File: src/rtl/uart_cmd_queue.sv
// ---------------------------------------------------------------------------
// uart_cmd_queue
//   Buffers bytes received from the UART so the CPU can consume them at its
//   own pace. The game keys U/D/L/R are decoded to codes 1..4. Other bytes are
//   dropped, or, with RAW_MODE = 1, every byte is stored unchanged. Accepted
//   entries go into a first-word-fall-through FIFO that the CPU pops through
//   the memory map. A one-hot LED register shows the last key received.
//
// Ports
//   clk       in   1        system clock (posedge)
//   rst       in   1        asynchronous active-high reset
//   rx_data   in   DATA_W   received byte, stable while rx_valid is high
//   rx_valid  in   1        receiver valid level (one accept per high period)
//   rd_en     in   1        pop request from the CPU
//   clr_ovf   in   1        clears the sticky overflow flag
//   rd_data   out  32       head entry, zero-extended; 0 while empty
//   empty     out  1        FIFO holds no entries
//   full      out  1        FIFO holds DEPTH entries
//   count     out  AW+1     number of stored entries, 0..DEPTH
//   overflow  out  1        sticky: a byte was dropped because FIFO was full
//   leds      out  LED_W    one-hot indication of the last key received
// ---------------------------------------------------------------------------
module uart_cmd_queue #(
  parameter int DATA_W   = 8,
  parameter int DEPTH    = 8,
  parameter int LED_W    = 4,
  parameter int RAW_MODE = 0
) (
  input  logic                       clk,
  input  logic                       rst,
  input  logic [DATA_W-1:0]          rx_data,
  input  logic                       rx_valid,
  input  logic                       rd_en,
  input  logic                       clr_ovf,
  output logic [31:0]                rd_data,
  output logic                       empty,
  output logic                       full,
  output logic [$clog2(DEPTH):0]     count,
  output logic                       overflow,
  output logic [LED_W-1:0]           leds
);

  localparam int AW = $clog2(DEPTH);
  localparam int CW = AW + 1;

  localparam logic [DATA_W-1:0] K_UP    = DATA_W'(8'h55);
  localparam logic [DATA_W-1:0] K_DOWN  = DATA_W'(8'h44);
  localparam logic [DATA_W-1:0] K_LEFT  = DATA_W'(8'h4C);
  localparam logic [DATA_W-1:0] K_RIGHT = DATA_W'(8'h52);

  function automatic logic [2:0] f_decode(input logic [DATA_W-1:0] b);
    logic [2:0] code;
    code = 3'd0;
    if (b == K_UP)         code = 3'd1;
    else if (b == K_DOWN)  code = 3'd2;
    else if (b == K_LEFT)  code = 3'd3;
    else if (b == K_RIGHT) code = 3'd4;
    return code;
  endfunction

  // Bits above [3] stay 0 for any LED_W >= 4.
  function automatic logic [LED_W-1:0] f_onehot(input logic [2:0] code);
    logic [LED_W-1:0] v;
    v = '0;
    case (code)
      3'd1:    v = LED_W'(4'b0001);
      3'd2:    v = LED_W'(4'b0010);
      3'd3:    v = LED_W'(4'b0100);
      3'd4:    v = LED_W'(4'b1000);
      default: v = '0;
    endcase
    return v;
  endfunction

  logic [DATA_W-1:0] r_mem [DEPTH];
  logic [AW-1:0]     r_wr_ptr;
  logic [AW-1:0]     r_rd_ptr;
  logic [CW-1:0]     r_count;
  logic              r_prev_valid;
  logic              r_ovf;
  logic [LED_W-1:0]  r_leds;

  logic              w_accept;
  logic [2:0]        w_code;
  logic [DATA_W-1:0] w_entry;
  logic              w_push_req;
  logic              w_pop;
  logic              w_push;
  logic              w_drop;

  assign empty    = (r_count == '0);
  assign full     = (r_count == CW'(DEPTH));
  assign count    = r_count;
  assign overflow = r_ovf;
  assign leds     = r_leds;
  assign rd_data  = empty ? 32'd0 : 32'(r_mem[r_rd_ptr]);

  // Edge-detect the level valid so a long rx_valid pulse is taken once.
  assign w_accept   = rx_valid & ~r_prev_valid;
  assign w_code     = f_decode(rx_data);
  assign w_entry    = (RAW_MODE != 0) ? rx_data : DATA_W'(w_code);
  assign w_push_req = w_accept & ((RAW_MODE != 0) | (w_code != 3'd0));
  assign w_pop      = rd_en & ~empty;
  // A pop in the same cycle frees the slot, so a full FIFO can still accept.
  assign w_push     = w_push_req & (~full | w_pop);
  assign w_drop     = w_push_req & full & ~w_pop;

  always_ff @(posedge clk) begin
    if (w_push) r_mem[r_wr_ptr] <= w_entry;
  end

  always_ff @(posedge clk or posedge rst) begin
    if (rst) begin
      r_wr_ptr     <= '0;
      r_rd_ptr     <= '0;
      r_count      <= '0;
      r_prev_valid <= 1'b0;
      r_ovf        <= 1'b0;
      r_leds       <= '0;
    end else begin
      r_prev_valid <= rx_valid;
      if (w_accept) r_leds <= f_onehot(w_code);
      if (w_push)   r_wr_ptr <= r_wr_ptr + AW'(1);
      if (w_pop)    r_rd_ptr <= r_rd_ptr + AW'(1);
      case ({w_push, w_pop})
        2'b10:   r_count <= r_count + CW'(1);
        2'b01:   r_count <= r_count - CW'(1);
        default: r_count <= r_count;
      endcase
      // A new drop outranks a clear in the same cycle.
      if (w_drop)       r_ovf <= 1'b1;
      else if (clr_ovf) r_ovf <= 1'b0;
    end
  end

endmodule

File: config.mk
export PLATFORM = asap7
export DESIGN_NAME = uart_cmd_queue
export DESIGN_NICKNAME = d
export VERILOG_FILES = /design/src/rtl/uart_cmd_queue.sv
export SDC_FILE = /design/constraint.sdc
export NUM_CORES = 1
export LEC_CHECK = 0
export ABC_AREA = 1
export BUFFER_PORTS_ARGS = -buffer_cell BUFx2_ASAP7_75t_R
export CAP_MARGIN = 20
export CORE_MARGIN = 1.2
export CORE_UTILIZATION = 50
export CORNER = TC
export CTS_CLUSTER_SIZE = 30
export DETAILED_ROUTE_END_ITERATION = 10
export PLACE_DENSITY_LB_ADDON = 0.3
export SYNTH_ARGS = -nofsm -noshare
export SYNTH_HDL_FRONTEND = slang
export SYNTH_SLANG_ARGS = --single-unit
File: constraint.sdc
# times in ps, capacitances in fF
create_clock -name clk -period 880 [get_ports clk]
set_clock_uncertainty 10 [all_clocks]
set_input_delay 44 -clock clk [delete_from_list [all_inputs] [get_ports clk]]
set_output_delay 44 -clock clk [all_outputs]
set_load 0.5 [all_outputs]
# Word level (Yosys, flattened, before mapping)
# Memory sizes are Yosys's and may differ from the RTL's.
# Index checks and enable logic that the tools add are counted.
# op_classes
add_sub_neg,4
eq_ne,11
muxes,11
n_bitwise,11
n_reduce_logical,4
# op_table
op,n
8-bit by 7-bit == test with 1-bit output (second input constant),4
4-bit case mux with 4 select lines,1
3-bit 2-to-1 mux,4
8-bit 2-to-1 mux,1
4-bit case mux with 2 select lines,1
3-bit by 1-bit adder with 3-bit output (second input constant),2
1-bit bitwise AND,6
3-bit by 2-bit == test with 1-bit output (second input constant),2
4-bit by 1-bit adder with 4-bit output (second input constant),1
4-bit == test (second input constant),1
4-bit logical NOT,1
1-bit 2-to-1 mux,4
1-bit NOT,4
2-bit nonzero test,2
4-bit by 1-bit subtractor with 4-bit output (second input constant),1
3-bit by 1-bit == test with 1-bit output (second input constant),1
3-bit == test (second input constant),1
3-bit nonzero test,1
2-bit by 1-bit == test with 1-bit output (second input constant),1
2-bit == test (second input constant),1
1-bit OR,1
# word_totals
register_bits,16
mem_bits_rw,24
inputBits,13
word_cells,48
mem_count,1
# mem_list
name,words,width,rd,rd_clocked_by_memory_dff,wr,line_no,rtl
r_mem,8,3,1,0,1,75,logic [DATA_W-1:0] r_mem [DEPTH];

# Depth between registers and ports, before layout
# Gate-level depths: netlist of the first run.
# logic_depth
depth_word,10
ltp_mapped,12
ltp_nobuf,12

# Least setup slack after synthesis of the first run
# OpenSTA, ideal clock, no wires.
# synth_timing
path_type,register to register
startpoint,reg r_count[2] (netlist: count[2])
endpoint,reg r_count[1] (netlist: count[1])
setup_ps,18.9
arrival_time_ps,319.0
t_required_ps,851.1
slack_ps,532.1
stages_incl_launch_ff,10
n_path_buf,0
synth_period_minus_slack_ps,347.9
cell_sequence,DFFASRHQNx1 -> AND3x1 -> NAND2x1 -> NAND2x1 -> INVx1 -> NAND2x1 -> INVx1 -> FAx1 -> NAND2x1 -> OA21x2
# synth_via
elab_chain_cells,7
elab_cells_between_ends,11
classes_between,eq/ne (3); mux (1); bitwise (5); reduce/logical (2)
# synth_lines
item,line_no,rtl
start: declaration,78,logic [CW-1:0] r_count;
start signal: assignment,126,2'b10: r_count <= r_count + CW'(1);
start signal: assignment,127,2'b01: r_count <= r_count - CW'(1);
start signal: assignment,128,default: r_count <= r_count;
4-bit logical NOT,91,assign empty = (r_count == '0);
1-bit NOT,103,assign w_pop = rd_en & ~empty;
1-bit bitwise AND,103,
1-bit OR,105,assign w_push = w_push_req & (~full | w_pop);
1-bit bitwise AND,105,
2-bit by 1-bit == test with 1-bit output / 2-bit == test (equally long branches),125,"case ({w_push, w_pop})"
4-bit case mux with 2 select lines / 2-bit nonzero test (equally long branches),n/a,
# Several ways; a longest one is shown, not always the timed one.
# A chain may end at the register's enable or synchronous reset.

# Worst setup path after layout of the first run
# layout_timing
startpoint,reg r_rd_ptr[0]
endpoint,out rd_data[2]
# layout_via
elab_chain_cells,2
# layout_lines
item,line_no,rtl
start: declaration,77,logic [AW-1:0] r_rd_ptr;
start signal: assignment,124,if (w_pop) r_rd_ptr <= r_rd_ptr + AW'(1);
memory 8 x 3 bit,n/a,
8-bit 2-to-1 mux,96,assign rd_data = empty ? 32'd0 : 32'(r_mem[r_rd_ptr]);
end: declaration,35,"output logic [31:0] rd_data,"
# No other way between the ends.

==> results of run 1 <==
==> Yosys cell counts (4+ instances only) <==
master       number  area share [%]
DFFASRHQNx1      16              17
INVx1            34             4.1
BUFx2            31             6.2
AO21x1           55              13
OR3x1            15             3.6
AND3x1            7             1.7
XOR2x2            8             3.5
OA21x2            4             1.1
DFFHQNx1         24              19
NAND2x2          17             6.8
NAND2x1          30             7.1
AND2x2            6             1.4
NOR2x1           32             7.6
AOI21x1           4             1.3
==> power by group <==
part | switching [mW] | internal (mW)
registers | 0.00982 | 0.0588
clock network | 0.0168 | 0.0110
logic | 0.0349 | 0.0401
==> registers in the layout, summed over array words and instances, names as in the netlist <==
| register | cells |
|---|---|
| count | 4 |
| leds | 4 |
| overflow | 1 |
| r_mem | 24 |
| r_prev_valid | 1 |
| r_rd_ptr | 3 |
| r_wr_ptr | 3 |
==> worst max-delay path, delay by kind of cell (launching register included) <==
family                 cells  cell delay, ps
AOI/OAI and AO/OA          4              97
buffers and inverters      2              88
DFF                        1             114
==> metrics by stage <==
| stage | hold slack [ps] | worst slack [ps] |
|---|---|---|
| final | 6.31 | 470 |
| after global routing | 6.18 | 453 |
| after CTS | 7.46 | 470 |
| after detailed placement | 40.5 | 508 |
| after global placement | 40.5 | 514 |
| after floorplan | 23.6 | 532 |
==> final cells by class <==
| type | instances | area, um^2 | share of cell area, % |
|---|---|---|---|
| Tie cell | 45 | 1.97 | 4.82 |
| Sequential cell | 40 | 13.1 | 32.0 |
| Multi-Input combinational cell | 191 | 19.3 | 47.2 |
| Tap cell | 62 | 1.81 | 4.43 |
| Timing Repair Buffer | 30 | 2.19 | 5.35 |
| Clock buffer | 8 | 0.671 | 1.64 |
| Inverter | 40 | 1.88 | 4.60 |
==> routing by layer <==
layer,up-vias,routed length (um),track usage (%)
M3,120,273,12.1
M1,982,-,-
M5,0,27,2.79
M6,0,0,0
M7,-,0,0
M2,1189,245,14.3
M4,25,44,1.68
==> cells by family (layout without fill, tap and decap cells) <==
logic type | after synthesis | after routing | synth area share (%)
XOR/XNOR | 10 | 10 | 4.41
AND/OR/NAND/NOR | 112 | 112 | 30.3
AO/OA/AOI/OAI | 68 | 68 | 17.2
buffers and inverters | 72 | 78 | 11.7
adder cells (fa/ha/maj) | 1 | 1 | 0.556
flip-flops | 40 | 40 | 35.6
other | 2 | 45 | 0.238
==> final timing paths <==
path | slack (ps) | endpoint
min reg2reg | 47 | overflow$_DFFE_PP0P_
min in group clk | 12 | r_prev_valid$_DFF_PP0_
min | 6 | count[2]$_DFFE_PP0P_
max reg2reg | 504 | count[1]$_DFFE_PP0P_
max in group asynchronous | 823 | r_wr_ptr[2]$_DFFE_PP0P_
max | 470 | rd_data[2]
==> results.yml, run 1 <==
outcome:
  status: "completed"
routing:
  drcViolationCount: 0
  dr.pass1.iters: 3
  drtIter0Drc: 32
  wl_per_cell_um: 1.42
  routed_wl_um: 589
  num_vias: 2316
  postRouteAntennaNets: 0
  viasPerCell: 5.57
worst_hold_path:
  hold_class: "input pin to async pin"
floorplan:
  core_area_um2: 71.0
  dieArea_um2: 120
  initial_core_util_pct: 51.7
  die_x_um: 11.0
  die_h_um: 11.0
  fp-row-count: 31
  ios: 56
layout:
  fillCellCount: 426
  fin_util_pct: 57.6
  final_cell_mix: "AO21x1, BUFx2, INVx1"
  fin_cells: 416
  drive_gt1_share_pct: 23.2
  syn_to_final_growth_pct: 11.3
  layout_commonest_cell: "AO21x1"
  diodes: 0
  fin_nets: 367
  fin_area_um2: 40.9
cts:
  cts_setup_buffers: 0
  clock_path_buffers: 2
  root_buffer: "BUFx2"
  cts_sinks: 40
  clk_pin_slew_worst_paths_ps: 37
  hold_buffers: 4
  h-tree-depth: 2
  cts_made_buffers: 5
  cts_tree: "built"
  clk_latency_ps: 54
  cts_resized: 0
synth:
  asyncSetResetFlopFracSynth_pct: 40.0
  synth_cell_types: 26
  postSynthCellCount: 305
  postSynthAreaPerCell_um2: 0.120
  synthFlopType: "DFFHQNx1"
  ys_seq_area_share_pct: 35.6
  synth_seq_cells: 40
  synth_warnings: 1
  syn_area_um2: 36.7
setup_path:
  cpMostUsedCell: "AO21x1"
  end_kind: "output port"
  rr_worst_depth: 9
  startpoint_type: "flip-flop"
  cp.arrival_ps: 356
  critPathLaunch: "r_rd_ptr[0]$_DFFE_PP0P_"
  slowest_delay_ps: 114
  cp.required_ps: 826
  critPathMaxFanout: 15
  critical_path.cell_chain: "INVx1, AO21x1, AO21x1, AO21x1, AOI21x1, BUFx2"
  path_class: "flip-flop to output port"
  crit_slowest_cell: "DFFASRHQNx1"
  r2r_start: "count[2]$_DFFE_PP0P_"
sta:
  setup_viol: 0
  slew_headroom_pct: 56.8
  drv_slew: 0
  hold_viol: 0
  fin_crit_sh_pct: 46.6
  tightestPinTransition_ps: 138
  max_clock_freq_ghz: 2.44
  period_minus_slack_ps: 410
  grt_setup_unrepaired: "no"
  setup_tns_ps: 0
power_and_ir_drop:
  vdd_drop_max_mv: 0.995
  leakage_nw: 31.1
  powerDensity_nw_per_um2: 4200
  power_mw: 0.171
placed_design:
  port_buffers: 26
  detailed_place_hpwl_um: 487
  dp.cells: 404
  placed_cell_area_um2: 39.9
  gp_congestion: 0.569
grt:
  grt_pass1_wl_um: 1020
  grt_pass1_vias: 2339
  grt_overflow_total: 0
  grt_util_all_layers_pct: 6.32
  grt_max_degree: 17
job:
  drv_cap: 0
Note: power is estimated with default switching activity, not from simulation.
==> run 2, diff against run 1 <==
- clock period: 880 -> 350 ps (I/O delays scaled with it)
==> run 2 against run 1 <==
Compared with the run above:
- utilization increased by 0.84 points
- cell area increased by 1.5%
- clock power increased by 140%
- global-route usage about the same
- sequential power increased by 140%
- wire length increased by 2.9%
- hold slack got worse by 4.5 ps
- die area unchanged
- first-iteration DRC count increased by 72%
- cell count increased by 1.9%
- via count increased by 5.8%
- count of clock-buffer cells in the layout unchanged
- critical path type unchanged
- largest cell class unchanged
==> results.yml, run 2 (synthesized netlist as in run 1, its figures left out) <==
outcome:
  status: "completed"
layout:
  layout_commonest_cell: "AO21x1"
  largest_register_ff_count: 24
  fin_nets: 375
  drive_gt1_share_pct: 24.9
  largest_register: "r_mem"
  seq_area_um2: 13.1
  fillCellCount: 418
  fin_cells: 424
  diodes: 0
  syn_to_final_growth_pct: 12.9
  final_cell_mix: "AO21x1, BUFx2, INVx1"
  multiInputGateArea_um2: 19.3
placed_design:
  pre_cts_slack_ps: 29.3
  port_buffers: 26
  dp.cells: 408
  detailed_place_hpwl_um: 486
  gp_congestion: 0.548
power_and_ir_drop:
  power.share.sequential_pct: 38.0
  pwr-share-clk_pct: 15.6
  p_comb_share_pct: 46.3
  powerDensity_nw_per_um2: 10500
  p_sw_share_pct: 36.1
  power.switching_mw: 0.157
  intPower_mw: 0.278
  leakage_nw: 31.9
  vdd_drop_max_mv: 2.88
worst_hold_path:
  hold_class: "input pin to async pin"
floorplan:
  core_area_um2: 71.0
  initial_core_util_pct: 51.7
  die_x_um: 11.0
  ios: 56
  die_h_um: 11.0
  fp-row-count: 31
  dieArea_um2: 120
setup_path:
  timing.rr.end: "count[1]$_DFFE_PP0P_"
  cp.arrival_ps: 298
  rr_worst_depth: 9
  cp.required_ps: 323
  ff2ff_setup_slack_ps: 27
  r2r_start: "count[2]$_DFFE_PP0P_"
  startpoint_type: "flip-flop"
  path_class: "flip-flop to output port"
  end_kind: "output port"
  critPathMaxFanout: 8
cts:
  h-tree-depth: 2
  cts_resized: 0
  clk_pin_slew_worst_paths_ps: 35
  root_buffer: "BUFx2"
  cts_sinks: 40
  clk_latency_ps: 54
  clock_path_buffers: 2
  cts_made_buffers: 5
  cts_tree: "built"
sta:
  fin_hold_ws_ps: 1.77
  max_clock_freq_ghz: 3.07
  period_minus_slack_ps: 325
  tightestPinTransition_ps: 145
  setup_viol: 0
  hold_viol: 0
  drv_slew: 0
  setup_tns_ps: 0
  grt_setup_unrepaired: "no"
  fin_crit_sh_pct: 93.0
  fin_ws_ps: 24.7
  slew_headroom_pct: 54.8
routing:
  viasPerCell: 5.78
  wl_per_cell_um: 1.43
  drcViolationCount: 0
  postRouteAntennaNets: 0
  num_vias: 2451
  drtIter0Drc: 55
  routed_wl_um: 606
  dr.pass1.iters: 3
grt:
  grt_max_degree: 17
  grt_util_all_layers_pct: 6.30
  grt_pass1_wl_um: 1010
  grt_pass1_vias: 2287
  grt_overflow_total: 0
job:
  drv_cap: 0
==> run 2: cell count changes in the layout (fill, tap and decap cells not counted), sizes merged <==
cell	change
BUF	+8
==> run 2: through the flow <==
stage	power (mW)	area [um^2]	util [%]
CTS	0.436	41.5	58.4
global placement	0.369	40.2	56.7
global route	0.451	41.5	58.4
floorplan	0.335	38.6	-
finish	0.435	41.5	58.4
detailed placement	0.371	40.2	56.7
==> run 2: area by class of cell <==
class	count	area share [%]
clock buffer	8	1.51
inverter	40	4.54
multi-input combinational	191	46.5
sequential	40	31.5
tap	62	4.36
tie	45	4.75
timing repair buffer	38	6.82
==> run 2: what timing repair did <==
action                                 4_1_cts  5_1_grt
setup buffers                                0        0
hold buffers                                 8        0
endpoints found under the hold margin       18        0
==> run 2: power by group through the flow <==
stage | registers (mW) | clock network [mW] | logic [mW]
5_1_grt | 0.167 | 0.0719 | 0.212
3_5_place_dp | 0.171 | 0 | 0.200
2_1_floorplan | 0.169 | 0 | 0.166
6_report | 0.165 | 0.0680 | 0.201
4_1_cts | 0.166 | 0.0687 | 0.202
3_3_place_gp | 0.170 | 0 | 0.199
==> run 2: worst max path at each step <==
| stage | start | endpoint | slack [ps] | depth (start not counted) |
|---|---|---|---|---|
| after global routing | r_rd_ptr[1]$_DFFE_PP0P_ | rd_data[2] | 11 | 6 |
| after detailed placement | rx_data[5] | count[2]$_DFFE_PP0P_ | 29 | 13 |
| after floorplan | count[2]$_DFFE_PP0P_ | count[1]$_DFFE_PP0P_ | 2 | 9 |
| final | r_rd_ptr[1]$_DFFE_PP0P_ | rd_data[0] | 25 | 6 |
| after CTS | r_rd_ptr[1]$_DFFE_PP0P_ | rd_data[0] | 22 | 6 |
| after global placement | rx_data[5] | count[2]$_DFFE_PP0P_ | 35 | 13 |
==> run 2: critical path, stage by stage, from the launching register on <==
cell and delay (ps):
DFFASRHQNx1 87, INVx1 45, AO21x1 31, AO21x1 23, AO21x1 23, AOI21x1 12
BUFx2 20
==> run 2: metal layers <==
| metal | part of all wire, % | global-route usage [%] | wire, um | vias up |
|---|---|---|---|---|
| M1 | - | - | - | 998 |
| M5 | 4.1 | 2.55 | 25 | 0 |
| M2 | 40 | 14.4 | 245 | 1284 |
| M3 | 46 | 11.8 | 278 | 142 |
| M7 | 0 | 0 | 0 | - |
| M4 | 9.4 | 1.97 | 57 | 27 |
| M6 | 0 | 0 | 0 | 0 |
==> run 3, diff against run 2 <==
- REMOVE_ABC_BUFFERS: not set -> 1
==> run 3 against run 2 <==
Compared with the run above:
- the flow now finishes with violations (negative hold slack)
- sequential power barely moved
- wire length rose by 0.50%
- worst setup slack got worse by 0.15 ps
- critical path depth rose by 3
- utilization barely moved
- sequential cell count did not move
- fmax barely moved
- cell count did not move
- non-clock buffer count did not move
- critical endpoint is now count[1]$_DFFE_PP0P_
- largest cell class unchanged
- highest routed layer unchanged
==> results.yml, run 3 (synthesized netlist as in run 1, its figures left out) <==
outcome:
  status: "complete, but fails checks"
  violations: "negative hold slack"
setup_path:
  path_class: "flip-flop to flip-flop"
  end_kind: "flip-flop"
  cp.required_ps: 381
  cp.arrival_ps: 357
  critPathMaxFanout: 4
  startpoint_type: "flip-flop"
  r2r_start: "count[2]$_DFFE_PP0P_"
  timing.rr.end: "count[1]$_DFFE_PP0P_"
  rr_worst_depth: 9
  ff2ff_setup_slack_ps: 25
sta:
  fin_crit_sh_pct: 93.0
  drv_slew: 0
  setup_tns_ps: 0
  max_clock_freq_ghz: 3.07
  hold_viol: 1
  grt_setup_unrepaired: "no"
  tightestPinTransition_ps: 142
  setup_viol: 0
  fin_hold_ws_ps: -0.457
  period_minus_slack_ps: 325
  slew_headroom_pct: 55.6
layout:
  layout_commonest_cell: "AO21x1"
  syn_to_final_growth_pct: 13.0
  drive_gt1_share_pct: 24.9
  largest_register_ff_count: 24
  final_cell_mix: "AO21x1, BUFx2, INVx1"
  diodes: 0
  largest_register: "r_mem"
  fin_nets: 375
placed_design:
  port_buffers: 26
  gp_congestion: 0.558
  detailed_place_hpwl_um: 486
cts:
  h-tree-depth: 2
  cts_setup_buffers: 0
  clk_pin_slew_worst_paths_ps: 35
  cts_sinks: 40
  cts_tree: "built"
  clk_latency_ps: 53
  cts_made_buffers: 5
  root_buffer: "BUFx2"
  clock_path_buffers: 2
routing:
  dr.pass1.iters: 4
  num_vias: 2425
  drtIter0Drc: 85
  wl_per_cell_um: 1.44
  viasPerCell: 5.72
  drcViolationCount: 0
  routed_wl_um: 609
  postRouteAntennaNets: 0
floorplan:
  die_x_um: 11.0
  ios: 56
  core_area_um2: 71.0
  initial_core_util_pct: 51.7
  die_h_um: 11.0
  dieArea_um2: 120
  fp-row-count: 31
worst_hold_path:
  hold_class: "input pin to async pin"
grt:
  grt_overflow_total: 0
  grt_max_degree: 17
  grt_pass1_wl_um: 1030
  grt_util_all_layers_pct: 6.41
  grt_pass1_vias: 2383
power_and_ir_drop:
  leakage_nw: 31.9
  vdd_drop_max_mv: 2.89
  powerDensity_nw_per_um2: 10500
job:
  drv_cap: 0
==> run 3: changes by cell type in the layout (fill, tap and decap cells not counted) <==
cell,previous run,this run
BUFx2,41,40
BUFx4,0,1
==> run 3: metal layers <==
| metal | vias to the layer above | global-route usage [%] | wire length (um) |
|---|---|---|---|
| M4 | 35 | 1.71 | 34 |
| M7 | - | 0 | 0 |
| M5 | 0 | 2.76 | 35 |
| M2 | 1298 | 14.0 | 245 |
| M6 | 0 | 0 | 0 |
| M1 | 998 | - | - |
| M3 | 94 | 12.7 | 293 |
==> run 3: stage by stage <==
stage | setup WS (ps) | util, % | total power [mW] | cell area [um^2] | instances
6_report | 24.5 | 58.5 | 0.437 | 41.5 | 424
5_1_grt | 9.28 | 58.5 | 0.454 | 41.5 | 424
4_1_cts | 23.3 | 58.5 | 0.439 | 41.5 | 424
3_5_place_dp | 27.9 | 56.7 | 0.371 | 40.2 | 408
3_3_place_gp | 31.9 | 56.7 | 0.369 | 40.2 | 408
2_1_floorplan | 2.14 | - | 0.326 | 36.2 | 316
==> run 3: final cells by class <==
type | count | area (um^2)
flip-flops and latches | 40 | 13.1
clock buffers | 8 | 0.656
tie cells | 45 | 1.97
inverters | 40 | 1.88
well taps | 62 | 1.81
repair buffers | 38 | 2.83
multi-input cells | 191 | 19.3
fillers | 402 | 29.5
==> run 3: how the worst max path moves through the flow <==
stage | start | endpoint | depth (start not counted)
detailed placement | rx_data[5] | count[2]$_DFFE_PP0P_ | 13
floorplan | count[2]$_DFFE_PP0P_ | count[1]$_DFFE_PP0P_ | 9
finish | count[2]$_DFFE_PP0P_ | count[1]$_DFFE_PP0P_ | 9
global placement | rx_data[5] | count[2]$_DFFE_PP0P_ | 13
global route | count[2]$_DFFE_PP0P_ | count[1]$_DFFE_PP0P_ | 9
CTS | r_rd_ptr[1]$_DFFE_PP0P_ | rd_data[2] | 6
==> run 3: where the power goes <==
group	leakage (nW)	internal [mW]	total, mW	switching [mW]
Clock	0.665	0.0275	0.0700	0.0424
Combinational	23.5	0.105	0.202	0.0969
Sequential	7.76	0.148	0.165	0.0174
Total	31.9	0.280	0.437	0.157
==> run 3: what timing repair did <==
item,4_1_cts,5_1_grt
endpoints found under the setup margin,0,0
endpoints found under the hold margin,18,0
hold buffers,8,0
resized for setup,0,0
==> run 3: critical path: stages, from the launching register on <==
cell and delay, ps:
DFFASRHQNx1 73, AND3x1 42, NAND2x1 18, NAND2x1 17
INVx1 16, NAND2x1 19, INVx1 15, FAx1 60
NAND2x1 20, OA21x2 23
